$ cat config.mk
export PLATFORM = asap7
export DESIGN_NAME = dsp_sd_dac
export DESIGN_NICKNAME = d
export VERILOG_FILES = /design/src/rtl/dsp_dac_pkg.sv /design/src/rtl/dsp_dac_fifo.sv /design/src/rtl/dsp_sd_dac.sv
export SDC_FILE = /design/constraint.sdc
export NUM_CORES = 1
export LEC_CHECK = 0
export BUFFER_PORTS_ARGS = -buffer_cell BUFx2_ASAP7_75t_R
export CAP_MARGIN = 10
export CORE_MARGIN = 1
export CORE_UTILIZATION = 61
export CORNER = BC
export CTS_CLUSTER_SIZE = 40
export DETAILED_ROUTE_END_ITERATION = 12
export PLACE_DENSITY = 0.82
export SLEW_MARGIN = 40
export SYNTH_ARGS = -nofsm -noshare
export SYNTH_HDL_FRONTEND = slang
export SYNTH_SLANG_ARGS = --single-unit
$ cat constraint.sdc
# times in ps, capacitances in fF
create_clock -name wb_clk_i -period 300 [get_ports wb_clk_i]
set_input_delay 60 -clock wb_clk_i [delete_from_list [all_inputs] [get_ports wb_clk_i]]
set_output_delay 60 -clock wb_clk_i [all_outputs]
set_load 3 [all_outputs]
$ cat src/rtl/dsp_dac_pkg.sv
// Shared defaults and sample type for the sigma-delta DAC output stage.
package dsp_dac_pkg;
  localparam int DEF_DW         = 16;
  localparam int DEF_OSR_W      = 8;
  localparam int DEF_FIFO_DEPTH = 4;

  typedef logic signed [DEF_DW-1:0] sample_t;

  // Signed zero sits at the middle of the offset-binary output range.
  localparam sample_t MIDSCALE = '0;
endpackage

$ cat src/rtl/dsp_dac_fifo.sv
// Small synchronous sample FIFO; registered count drives full/empty.
module dsp_dac_fifo #(
  parameter int W     = 16,
  parameter int DEPTH = 4
) (
  input  logic                     clk,
  input  logic                     rst_n,
  input  logic                     push,
  input  logic [W-1:0]             din,
  input  logic                     pop,
  output logic [W-1:0]             dout,
  output logic                     full,
  output logic                     empty,
  output logic [$clog2(DEPTH):0]   count
);
  localparam int AW = $clog2(DEPTH);

  logic [W-1:0]  mem [DEPTH];
  logic [AW-1:0] wptr, rptr;
  logic          do_push, do_pop;

  assign full    = (count == (AW+1)'(DEPTH));
  assign empty   = (count == '0);
  assign do_push = push && !full;
  assign do_pop  = pop && !empty;
  assign dout    = mem[rptr];

  always_ff @(posedge clk or negedge rst_n) begin
    if (!rst_n) begin
      wptr  <= '0;
      rptr  <= '0;
      count <= '0;
    end else begin
      if (do_push) wptr <= wptr + AW'(1);
      if (do_pop)  rptr <= rptr + AW'(1);
      count <= count + (AW+1)'(do_push) - (AW+1)'(do_pop);
    end
  end

  // Storage needs no reset: pointers and count define what is valid.
  always_ff @(posedge clk) begin
    if (do_push) mem[wptr] <= din;
  end
endmodule

$ cat src/rtl/dsp_sd_dac.sv
// First-order sigma-delta DAC: FIFO-buffered PCM in, 1-bit pulse-density out.
module dsp_sd_dac
  import dsp_dac_pkg::*;
#(
  parameter int DW         = DEF_DW,
  parameter int OSR_W      = DEF_OSR_W,
  parameter int FIFO_DEPTH = DEF_FIFO_DEPTH
) (
  input  logic                          wb_clk_i,
  input  logic                          wb_rst_ni,
  input  logic                          enable_i,
  input  logic [OSR_W-1:0]              osr_i,
  input  logic                          s_valid_i,
  input  logic [DW-1:0]                 s_data_i,
  output logic                          s_ready_o,
  output logic                          dac_o,
  output logic                          dac_oeb_o,
  output logic                          underrun_o,
  input  logic                          clr_underrun_i,
  output logic [$clog2(FIFO_DEPTH):0]   fifo_level_o
);
  logic [DW-1:0]        head;
  logic                 full, empty;
  logic [OSR_W-1:0]     cnt;
  logic                 tick;
  logic signed [DW-1:0] cur;
  logic                 primed;
  logic [DW-1:0]        acc, u;
  logic [DW:0]          acc_next;

  dsp_dac_fifo #(.W(DW), .DEPTH(FIFO_DEPTH)) u_fifo (
    .clk   (wb_clk_i),
    .rst_n (wb_rst_ni),
    .push  (s_valid_i),
    .din   (s_data_i),
    .pop   (tick),
    .dout  (head),
    .full  (full),
    .empty (empty),
    .count (fifo_level_o)
  );

  assign s_ready_o = !full;
  // >= rather than == so lowering osr_i mid-period cannot skip a tick.
  assign tick      = enable_i && (cnt >= osr_i);
  assign u         = {~cur[DW-1], cur[DW-2:0]};
  assign acc_next  = {1'b0, acc} + {1'b0, u};

  always_ff @(posedge wb_clk_i or negedge wb_rst_ni) begin
    if (!wb_rst_ni) begin
      cnt       <= '0;
      acc       <= '0;
      dac_o     <= 1'b0;
      dac_oeb_o <= 1'b1;
      cur       <= DW'(MIDSCALE);
      primed    <= 1'b0;
    end else if (!enable_i) begin
      cnt       <= '0;
      acc       <= '0;
      dac_o     <= 1'b0;
      dac_oeb_o <= 1'b1;
      cur       <= DW'(MIDSCALE);
      primed    <= 1'b0;
    end else begin
      dac_oeb_o <= 1'b0;
      acc       <= acc_next[DW-1:0];
      dac_o     <= acc_next[DW];
      cnt       <= tick ? '0 : cnt + OSR_W'(1);
      if (tick && !empty) begin
        cur    <= $signed(head);
        primed <= 1'b1;
      end
    end
  end

  // Underrun only counts once real data has flowed; set beats clear.
  always_ff @(posedge wb_clk_i or negedge wb_rst_ni) begin
    if (!wb_rst_ni)                  underrun_o <= 1'b0;
    else if (tick && empty && primed) underrun_o <= 1'b1;
    else if (clr_underrun_i)          underrun_o <= 1'b0;
  end
endmodule

* Word-level counts from Yosys, hierarchy flattened *
Memory sizes are Yosys's and may differ from the RTL's.
Cells that the tools add are included.

operators by class
  $add $sub $neg = 6
  order comparisons = 1
  eq/ne operators = 2
  muxes and demuxes = 13
  bitwise gates (word level) = 1
  reduce and logical (&&, ||, !) cells = 9

operators with widths
  operator                                        number
  two-way mux 16 bit                              3
  adder 16 x 16 -> 17 bit                         1
  two-way mux 8 bit                               2
  adder 8 x 1 -> 8 bit (second input constant)    1
  >= comparator 8 bit                             1
  two-way mux 1 bit                               8
  logical AND 1 bit                               5
  adder 2 x 1 -> 2 bit (second input constant)    2
  adder 3 x 1 -> 3 bit                            1
  equality test 3 bit (second input constant)     1
  logical NOT 3 bit                               1
  subtractor 3 x 1 -> 3 bit                       1
  logical NOT 1 bit                               2
  != test 2 x 1 -> 1 bit (second input constant)  1
  nonzero test 2 bit                              1
  inverter 1 bit                                  1

word-level totals
  register bits after elaboration = 51
  memory bits (writable) = 64
  output and inout bits = 7
  logic and storage cells = 43
  memories = 1

memory list
  name        words  width  read ports  clocked after memory_dff  wr ports  line                source
  u_fifo.mem  4      16     1           0                         1         dsp_dac_fifo.sv:18  logic [W-1:0] mem [DEPTH];

* Depth between registers and ports, before layout *
Gate-level depths: netlist of the first run.

  word-level depth = 5
  depth in mapped cells = 9
  gate-level depth less buffers = 9

* By module *
Synthesis of the first run repeated with hierarchy kept, for this count alone.

unflattened totals
  cell total of the unflattened synthesis = 635
  area, all modules = 89.098 sq um

modules (own cells, without submodules)
  module        times used  cells each  area an instance (sq um)  sequential area each (sq um)
  dsp_dac_fifo  1           377         49.222                    21.316
  dsp_sd_dac    1           258         39.876                    16.680

* Worst setup path after synthesis of the first run *
Ideal clock, no wire load.

  kind = in2reg
  from = input osr_i[1]
  to = register u_fifo.count[2]
  arrival = 237.0 ps
  slack = 48.3 ps
  cell stages on the path = 9
  buffers on the path = 0
  cell sequence = AO22x1 > AO22x1 > AO211x2 > AO211x2 > OAI21x1 > AND2x2 > FAx1 > XNOR2x2 > XNOR2x2

on the way
  cells in the longest elaborated chain, start to end = 4

ends and longest elaborated chain
  element                    line                source
  start, declared            dsp_sd_dac.sv:12    input logic [OSR_W-1:0] osr_i,
  >= comparator 8 bit        dsp_sd_dac.sv:45    assign tick = enable_i && (cnt >= osr_i);
  logical AND 1 bit          dsp_sd_dac.sv:45
  logical AND 1 bit          dsp_dac_fifo.sv:25  assign do_pop = pop && !empty;
  subtractor 3 x 1 -> 3 bit  dsp_dac_fifo.sv:36  count <= count + (AW+1)'(do_push) - (AW+1)'(do_pop);
  end signal, assigned       dsp_dac_fifo.sv:36
  end, declared              dsp_dac_fifo.sv:14  output logic [$clog2(DEPTH):0] count

Every way passes these cells.
A chain may end at the register's enable or synchronous reset.

* Final worst setup path of the first run *
  from = register cnt[1]
  to = register u_fifo.count[2]

on the way
  cells in the longest elaborated chain, start to end = 4

ends and longest elaborated chain
  element                    line                source
  start, declared            dsp_sd_dac.sv:24    logic [OSR_W-1:0] cnt;
  start signal, assigned     dsp_sd_dac.sv:68    cnt <= tick ? '0 : cnt + OSR_W'(1);
  >= comparator 8 bit        dsp_sd_dac.sv:45
  logical AND 1 bit          dsp_sd_dac.sv:45
  logical AND 1 bit          dsp_dac_fifo.sv:25
  subtractor 3 x 1 -> 3 bit  dsp_dac_fifo.sv:36

Every way passes these cells.

==> results.txt, run 1 <==
Result of the run = finished, final reports clean
Die height = 14.04 um
TritonCTS Sinks = 115
Hold Path Origin = clr_underrun_i
Count of synthesis-stage warnings from yosys = 1
Largest clock skew in the final design = 4.519 ps
Kind of start point of the critical path = flip-flop
Library cell with the highest instance count after synthesis = AO21x1
Worst setup path startpoint = cnt[1]$_DFF_PN0_
Cells on Worst Hold Path = 3
Most frequent cells after synthesis = AO21x1, NOR2x1, INVx1
Core ar. = 142.4 um^2
Synthesized area divided by synthesized cell count = 0.1351 um^2
Maximum vdd drop = 7.923 mV
Peak Freq = 3809 MHz
Worst skew pair latency = 63 ps
Antenna Nets Post-Route = 0
Portion of the clock cycle consumed by the worst path in the final layout = 87.52%
Data required time at the worst endpoint = 347 ps
NetSw = 0.8094 mW
Internal power = 1.811 mW
Cell types with the largest area share after synthesis = DFFASRHQNx1, DFFHQNx1, AO21x1
Worst reg2reg path startpoint = cnt[1]$_DFF_PN0_
First-pass GRT wire length = 2424 um
TritonCTS buffer count = 17
Starting density of the core = 62.04%
Setup TNS = 0 ps
Number of cells produced by synthesis = 654
Total via count after detailed routing = 5756
Sequential-to-total area share from yosys stat = 43.00%
Fraction of layout instances using a drive strength above 1 = 27.44%
Die Area = 197.0 um^2
Classification of the worst-slack hold path = primary input to flip-flop
Detailed router's first-iteration violation count = 94
Area fraction of the dominant cell type after synthesis = 21.88%
Overflow after GRT = 0
Share of power burned in the clock network = 31.6%
TritonCTS clock tree = built
Max Fanout on Critical Path = 5
Die boundary width = 14.04 um
Cell type with the highest aggregate area in the netlist = DFFASRHQNx1
Cell Rows = 44
DR DRC count = 0
Number of distinct library cells after synthesis = 38
Pins over their slew limit = 0
Post-CTS setup buffers = 0
Routed WL = 1466 um
CTS resizes = 0
Number of buffers between clock root and the deepest sink = 2
Cell leakage power = 57.25 nW
Most used DFF post-synth = DFFHQNx1
Comb power frac = 31.2%
Worst endpoint data arrival time = 310 ps
First-pass iteration count of the detailed router = 4
N_diodes = 0
I/O pin count = 36
Transition time at the pin with the least slew margin = 165.0 ps
Hold-fix buffers, CTS = 0
Count of cells along the worst register-to-register path = 9
Seq pwr share = 37.1%
Endpoint kind of the worst setup timing path = flip-flop
Register-to-register path setup slack = 37 ps
Share of flip-flops with an asynchronous set or reset = 44.35%
Pwr/cell area = 26060 nW/um^2
Area growth syn-to-layout = 13.80%
Unrepaired setup endpoints after global routing = false
Hold-critical path endpoint = underrun_o$_DFFE_PN0P_
Hold Fails Final Rpt = 0
Final-stage net count = 765
Worst reg2reg path endpoint = u_fifo.count[2]$_DFF_PN0_
IO buf count = 35
Max Cap Viol = 0
Switching share of total power = 30.88%
Clock edge transition at the registers on the reported setup and hold paths = 14 ps
Number of global-route vias before repair = 5395
Sum of net half-perimeters after detailed placement = 978 um
Number of failing setup endpoints in the final timing report = 0
Final GP Congestion = 0.5578
H-Tree Level Count = 4
Ratio of routed vias to standard cells = 6.893
Clk Tree Root Cell = BUFx4
Maximum number of pins on one net before global-route repair = 49
Worst relative slew slack = 48.45%
Average wire per cell in the routed design = 1.756 um
Flops & latches, synth = 115
WS Path Type = flip-flop to flip-flop
Share of the core filled with cells in the final layout = 70.60%
Post-synth design cell area = 88.36 um^2
Gr usage total = 9.502%
Clock period minus final worst setup slack = 262.6 ps
==> registers in the layout, summed over array words and instances, names as in the netlist, 2 cells and up <==
| signal | flops |
|---|---|
| u_fifo.count | 3 |
| acc | 16 |
| cnt | 8 |
| u_fifo.mem | 64 |
| cur | 16 |
| u_fifo.rptr | 2 |
| u_fifo.wptr | 2 |
==> worst max path at each step <==
stage                                endpoint  depth (start not counted)
floorplan           u_fifo.count[2]$_DFF_PN0_                          9
global placement    u_fifo.count[2]$_DFF_PN0_                         10
detailed placement  u_fifo.count[2]$_DFF_PN0_                         10
CTS                 u_fifo.count[2]$_DFF_PN0_                          9
global route        u_fifo.count[2]$_DFF_PN0_                          9
finish              u_fifo.count[2]$_DFF_PN0_                          9
==> power by group through the flow <==
stage | Combinational (mW) | Sequential [mW] | Clock (mW)
2_1_floorplan | 0.740 | 0.969 | 0
3_3_place_gp | 0.799 | 0.982 | 0
3_5_place_dp | 0.812 | 0.986 | 0
4_1_cts | 0.819 | 0.973 | 0.833
5_1_grt | 0.857 | 0.984 | 0.853
6_report | 0.818 | 0.973 | 0.829
==> per-stage QoR <==
step | area [um^2] | cells | power (mW) | worst slack, ps | hold slack (ps)
global route | 100.5 | 835 | 2.693 | 30.14 | 10.20
floorplan | 90.54 | 704 | 1.708 | 48.27 | 34.21
finish | 100.5 | 835 | 2.621 | 37.45 | 12.92
global placement | 93.76 | 803 | 1.781 | 32.78 | 45.11
CTS | 100.5 | 835 | 2.625 | 38.41 | 12.30
detailed placement | 93.76 | 803 | 1.798 | 26.17 | 44.84
==> layout by cell type, fill, tap and decap left out, drive strengths merged, types with 3 or more instances in the layout <==
cell,n
AO21,115
NOR2,75
INV,72
BUF,66
DFFHQN,64
DFFASRHQN,51
TIEHI,51
NAND2,34
AND2,32
AND3,32
XNOR2,23
OA211,22
OR2,16
XOR2,14
OR3,13
OAI21,9
OA21,9
MAJ,8
OR4,6
OA22,4
AOI22,4
AOI21,4
AO22,4
AO221,3
AND4,3
==> logic make-up after synthesis <==
logic type,after synthesis,share of synthesized area (%)
other,1,0.04950
and+or+nand+nor,214,21.60
buffers and inverters,97,6.172
DFF,115,43.00
xor gates and xnor gates,37,6.766
AOI/OAI and AO/OA,180,20.76
adders and majority gates,10,1.650
==> worst max-delay path, stage by stage (launching register included) <==
cell and delay, ps:
DFFASRHQNx1 53, AO22x1 23, AO22x1 17, AO211x2 26
AO211x2 28, OAI21x1 12, AND2x2 18, FAx1 18
XNOR2x2 30, XNOR2x2 20
==> final cells by class <==
class	instances	area, um^2
clock buffer	24	5.540
clock inverter	8	1.239
fill	668	41.87
inverter	66	2.887
multi-input combinational	441	44.86
sequential	115	38.00
tap	88	2.566
tie	51	2.231
timing repair buffer	42	3.222
==> layer usage <==
metal | part of all wire, % | GRT usage (%) | wire (um)
M6 | 0.14 | 0 | 2
M7 | 0 | 0 | 0
M2 | 37 | 20.47 | 545
M5 | 2.2 | 2.462 | 32
M4 | 7.6 | 3.212 | 112
M3 | 53 | 20.02 | 774
No activity file was read; power rests on OpenSTA's default activity.
==> inputs of run 2 (changes only) <==
CORE_MARGIN = 2   (was 1)
CORE_UTILIZATION = 40   (was 61)
PLACE_DENSITY = default   (was 0.82)
==> run 2 against run 1 <==
Effect of this change:
- total power is 2.0% lower
- clock-buffer cell count unchanged
- critical endpoint unchanged
- via count fell by 0.54%
- combinational power increased by 0.7%
- global-route usage is 4.1 points lower
- flip-flop and latch count stayed put
- fmax is 0.70% higher
- hold slack worse by 1.8 ps
- highest routed layer is now M5
- clock skew is 2.9 ps higher
- routed wire length up 8.0%
==> results.txt, run 2 (synthesis results as in run 1) <==
CTS resizes = 0
Largest register FFs = 64
Clk Tree Root Cell = BUFx4
Internal power = 1.775 mW
TritonCTS clock tree = built
Clock edge transition at the registers on the reported setup and hold paths = 12 ps
Max Cap Viol = 0
NetSw = 0.7932 mW
Levels on crit path = 9
Ratio of routed vias to standard cells = 6.696
Setup TNS = 0 ps
Area growth syn-to-layout = 13.55%
Data required time at the worst endpoint = 349 ps
Classification of the worst-slack hold path = primary input to flip-flop
Core ar. = 215.7 um^2
Largest clock skew in the final design = 7.457 ps
Number of global-route vias before repair = 5393
Commonest non-fill, non-tap cell in the layout = AO21x1
Cell leakage power = 56.93 nW
N_diodes = 0
Worst endpoint data arrival time = 309 ps
Gr usage total = 5.417%
Sum of net half-perimeters after detailed placement = 1079 um
Seq pwr share = 37.7%
Switching share of total power = 30.89%
Area occupied by registers = 38.00 um^2
Worst Hold Slack = 11.13 ps
Biggest register = u_fifo.mem
Starting density of the core = 40.96%
Post-CTS setup buffers = 0
Antenna Nets Post-Route = 0
Area of the multi-input gates = 44.86 um^2
Detailed router's first-iteration violation count = 127
Die Area = 355.8 um^2
H-Tree Level Count = 4
Cells on Worst Hold Path = 3
I/O pin count = 36
Fraction of layout instances using a drive strength above 1 = 27.31%
Routed WL = 1583 um
Max Fanout on Critical Path = 5
Clock period minus final worst setup slack = 260.7 ps
Cell Rows = 54
Peak Freq = 3835 MHz
Count of cells along the worst register-to-register path = 9
Maximum vdd drop = 6.684 mV
Final GP Congestion = 0.5601
Largest registers = u_fifo.mem x64, acc x16, cur x16
Transition time at the pin with the least slew margin = 173.9 ps
Endpoint kind of the worst setup timing path = flip-flop
Die boundary width = 18.86 um
WS Path Type = flip-flop to flip-flop
Pwr/cell area = 25600 nW/um^2
Cell Count Post-Placement = 823
Hold Fails Final Rpt = 0
Cell type of the slowest stage on the worst timing path = DFFASRHQNx1
DR DRC count = 0
Maximum number of pins on one net before global-route repair = 66
Final-stage net count = 765
Average wire per cell in the routed design = 1.851 um
Delay of the slowest cell on the worst path = 56 ps
Top library cells by usage in the layout, fill and taps aside = AO21x1, NOR2x1, INVx1
Number of buffers between clock root and the deepest sink = 2
Die height = 18.86 um
IO buf count = 35
First-pass GRT wire length = 2575 um
Worst relative slew slack = 45.64%
Share of power burned in the clock network = 30.3%
Cells along the critical path = OA22x2 -> NAND3x1 -> AO211x2 -> AO211x2 -> OAI21x1 -> AND2x2 -> FAx1 -> XNOR2x2 -> XNOR2x2
Hold-fix buffers, CTS = 0
Portion of the clock cycle consumed by the worst path in the final layout = 86.91%
Layout filler cell count = 1040
Unrepaired setup endpoints after global routing = false
TritonCTS Sinks = 115
CP Buf/Inv Count = 0
Number of failing setup endpoints in the final timing report = 0
First-pass iteration count of the detailed router = 4
TritonCTS buffer count = 17
Result of the run = finished, final reports clean
Cell family with the largest share of critical-path delay = compound AO/OA/AOI/OAI gates
Worst skew pair latency = 64 ps
Overflow after GRT = 0
Pins over their slew limit = 0
Total via count after detailed routing = 5725
Non-filler instance count after layout = 855
Comb power frac = 32.1%
Kind of start point of the critical path = flip-flop
-- run 2: cell types whose count changed in the layout (fill, tap and decap cells not counted), sizes merged --
cell | previous run | this run
INV | 72 | 74
CKINVDC | 2 | 0
-- run 2: worst paths after layout --
check,start,end,slack [ps]
min in group asynchronous,wb_rst_ni,underrun_o$_DFFE_PN0P_,32
worst min register to register,u_fifo.mem[0][15]$_DFFE_PP_,u_fifo.mem[0][15]$_DFFE_PP_,46
worst min-delay path,clr_underrun_i,underrun_o$_DFFE_PN0P_,11
max in group asynchronous,wb_rst_ni,dac_oeb_o$_DFF_PN1_,207
worst max-delay path,cnt[4]$_DFF_PN0_,u_fifo.count[2]$_DFF_PN0_,39
worst max register to register,cnt[4]$_DFF_PN0_,u_fifo.count[2]$_DFF_PN0_,39
-- run 2: routing by layer --
layer	GRT usage, %	up-vias	wire length, um
M3	11.24	229	803
M5	1.354	0	31
M7	0	-	0
M2	11.59	3175	640
M6	0	0	0
M4	2.106	41	108
M1	-	2280	-
-- run 2: area by class of cell --
| type | count | area share [%] |
|---|---|---|
| Tap cell | 108 | 3.139 |
| Timing Repair Buffer | 42 | 3.270 |
| Clock inverter | 8 | 0.6976 |
| Sequential cell | 115 | 37.87 |
| Inverter | 66 | 2.877 |
| Clock buffer | 24 | 5.203 |
| Multi-Input combinational cell | 441 | 44.72 |
| Tie cell | 51 | 2.224 |
-- run 2: worst reg2reg max path: cells and delay by family, from the launching register on --
family          cells  stage delay, ps
xor+xnor            2              50
simple gates        2              31
compound gates      4              92
flops               1              56
fa+ha+maj           1              17
-- run 2: stage by stage --
step           area (um^2)  utilization, %  worst slack, ps  power [mW]
2_1_floorplan        90.54               -            48.27       1.708
3_3_place_gp         94.41           43.76            32.43       1.792
3_5_place_dp         94.41           43.76            29.66       1.806
4_1_cts              100.3           46.51            39.92       2.578
5_1_grt              100.3           46.51            34.14       2.647
6_report             100.3           46.51            39.27       2.568
-- run 2: power groups by stage --
stage	Combinational, mW	Sequential, mW	Clock [mW]
after floorplan	0.740	0.969	0
after detailed placement	0.824	0.981	0
after CTS	0.827	0.969	0.783
final	0.824	0.967	0.777
after global routing	0.863	0.979	0.805
after global placement	0.814	0.978	0
==> inputs of run 3 (changes only) <==
==> constraint.sdc (replaced) <==
# times in ps, capacitances in fF
create_clock -name wb_clk_i -period 300 [get_ports wb_clk_i]
set_input_delay 45 -clock wb_clk_i [delete_from_list [all_inputs] [get_ports wb_clk_i]]
set_output_delay 45 -clock wb_clk_i [all_outputs]
set_load 3 [all_outputs]
==> run 3 against run 2 <==
Effect of this change:
- non-clock buffer count increased by 19
- cell count increased by 2.2%
- die area unchanged
- largest power group unchanged
==> results.txt, run 3 (synthesis results as in run 1) <==
Result of the run = finished, final reports clean
Fraction of layout instances using a drive strength above 1 = 29.24%
Maximum vdd drop = 6.037 mV
TritonCTS clock tree = built
Max Fanout on Critical Path = 5
Core ar. = 215.7 um^2
Number of buffers between clock root and the deepest sink = 2
Worst relative slew slack = 63.75%
Commonest non-fill, non-tap cell in the layout = AO21x1
Cells along the critical path = AO22x1 -> AO22x1 -> AO211x2 -> AO211x2 -> OAI21x1 -> AND2x2 -> FAx1 -> XNOR2x2 -> XNOR2x2
Unrepaired setup endpoints after global routing = false
Cell leakage power = 57.16 nW
Cell Rows = 54
Worst skew pair latency = 61 ps
Cell family with the largest share of critical-path delay = compound AO/OA/AOI/OAI gates
Detailed router's first-iteration violation count = 159
TritonCTS buffer count = 17
Worst Slack Setup Final = 42.94 ps
DR DRC count = 0
Sum of net half-perimeters after detailed placement = 1076 um
Overflow after GRT = 0
Number of global-route vias before repair = 5401
Post-CTS setup buffers = 0
Worst slack after detailed placement = 45.20 ps
Delay of the slowest cell on the worst path = 52 ps
TritonCTS Sinks = 115
WS Path Type = flip-flop to flip-flop
Most Crowded Layer GR = M2
Worst setup path startpoint = cnt[1]$_DFF_PN0_
Die Area = 355.8 um^2
Die height = 18.86 um
Hold Fails Final Rpt = 0
Setup TNS = 0 ps
Largest register FFs = 64
Final-stage net count = 784
N_diodes = 0
Cell type of the slowest stage on the worst timing path = DFFASRHQNx1
Worst endpoint data arrival time = 303 ps
Kind of start point of the critical path = flip-flop
Peak Freq = 3890 MHz
Gr usage total = 5.458%
IO buf count = 35
Classification of the worst-slack hold path = primary input to flip-flop
Starting density of the core = 40.96%
Clock edge transition at the registers on the reported setup and hold paths = 11 ps
Max Cap Viol = 0
Fraction of M4 tracks used by global routing = 1.847%
Biggest register = u_fifo.mem
First-pass iteration count of the detailed router = 4
Hold Path Origin = s_data_i[1]
Hold-fix buffers, CTS = 13
Worst Hold Slack = 3.873 ps
Total via count after detailed routing = 5782
CTS resizes = 0
H-Tree Level Count = 4
Pwr/cell area = 24450 nW/um^2
Average wire per cell in the routed design = 1.833 um
Clock period minus final worst setup slack = 257.1 ps
First-pass GRT wire length = 2610 um
Transition time at the pin with the least slew margin = 116.0 ps
Maximum number of pins on one net before global-route repair = 66
Pins over their slew limit = 0
I/O pin count = 36
Clk Tree Root Cell = BUFx4
Fraction of M2 tracks used by global routing = 12.02%
Area growth syn-to-layout = 14.60%
Largest registers = u_fifo.mem x64, acc x16, cur x16
Final GP Congestion = 0.5615
Global-route M3 utilization = 11.25%
Ratio of routed vias to standard cells = 6.616
Top library cells by usage in the layout, fill and taps aside = AO21x1, NOR2x1, INVx1
Data required time at the worst endpoint = 346 ps
Die boundary width = 18.86 um
Routed WL = 1602 um
Antenna Nets Post-Route = 0
Portion of the clock cycle consumed by the worst path in the final layout = 85.69%
Number of failing setup endpoints in the final timing report = 0
Largest clock skew in the final design = 3.387 ps
Endpoint kind of the worst setup timing path = flip-flop
Worst reg2reg path startpoint = cnt[1]$_DFF_PN0_
CP Buf/Inv Count = 0
Layout filler cell count = 1115
[run 3: final cells by class]
| cell class | instances | area [um^2] | area share [%] |
|---|---|---|---|
| clock buffer | 22 | 4.228 | 4.176 |
| clock inverter | 10 | 0.8748 | 0.8639 |
| inverter | 66 | 2.887 | 2.851 |
| multi-input combinational | 441 | 44.86 | 44.31 |
| sequential | 115 | 38.00 | 37.52 |
| tap | 108 | 3.149 | 3.110 |
| tie | 51 | 2.231 | 2.203 |
| timing repair buffer | 61 | 5.030 | 4.968 |
[run 3: worst paths after layout]
check | end | slack (ps) | depth (start not counted)
worst min register to register | u_fifo.mem[0][13]$_DFFE_PP_ | 46 | 2
worst min-delay path | u_fifo.mem[3][1]$_DFFE_PP_ | 4 | 2
worst max register to register | u_fifo.count[2]$_DFF_PN0_ | 43 | 9
worst max-delay path | u_fifo.count[2]$_DFF_PN0_ | 43 | 9
max in group asynchronous | acc[4]$_DFF_PN0_ | 220 | 5
min in group asynchronous | acc[14]$_DFF_PN0_ | 10 | 3
[run 3: through the flow]
| step | utilization, % | instance area [um^2] | instances | total power, mW |
|---|---|---|---|---|
| 6_report | 46.94 | 101.3 | 874 | 2.476 |
| 5_1_grt | 46.94 | 101.3 | 874 | 2.561 |
| 4_1_cts | 46.53 | 100.4 | 867 | 2.484 |
| 3_5_place_dp | 43.72 | 94.32 | 822 | 1.805 |
| 3_3_place_gp | 43.72 | 94.32 | 822 | 1.793 |
| 2_1_floorplan | - | 90.54 | 704 | 1.708 |
[run 3: report_power, final]
group / internal [mW] / switching, mW
Clock: 0.407 / 0.269
Sequential: 0.825 / 0.143
Combinational: 0.449 / 0.384
Total: 1.68 / 0.795
[run 3: routing by layer]
metal	share of wire (%)	wire length [um]
M2	41	657
M3	51	813
M4	6.1	97
M5	2.0	32
M6	0	0
M7	0	0
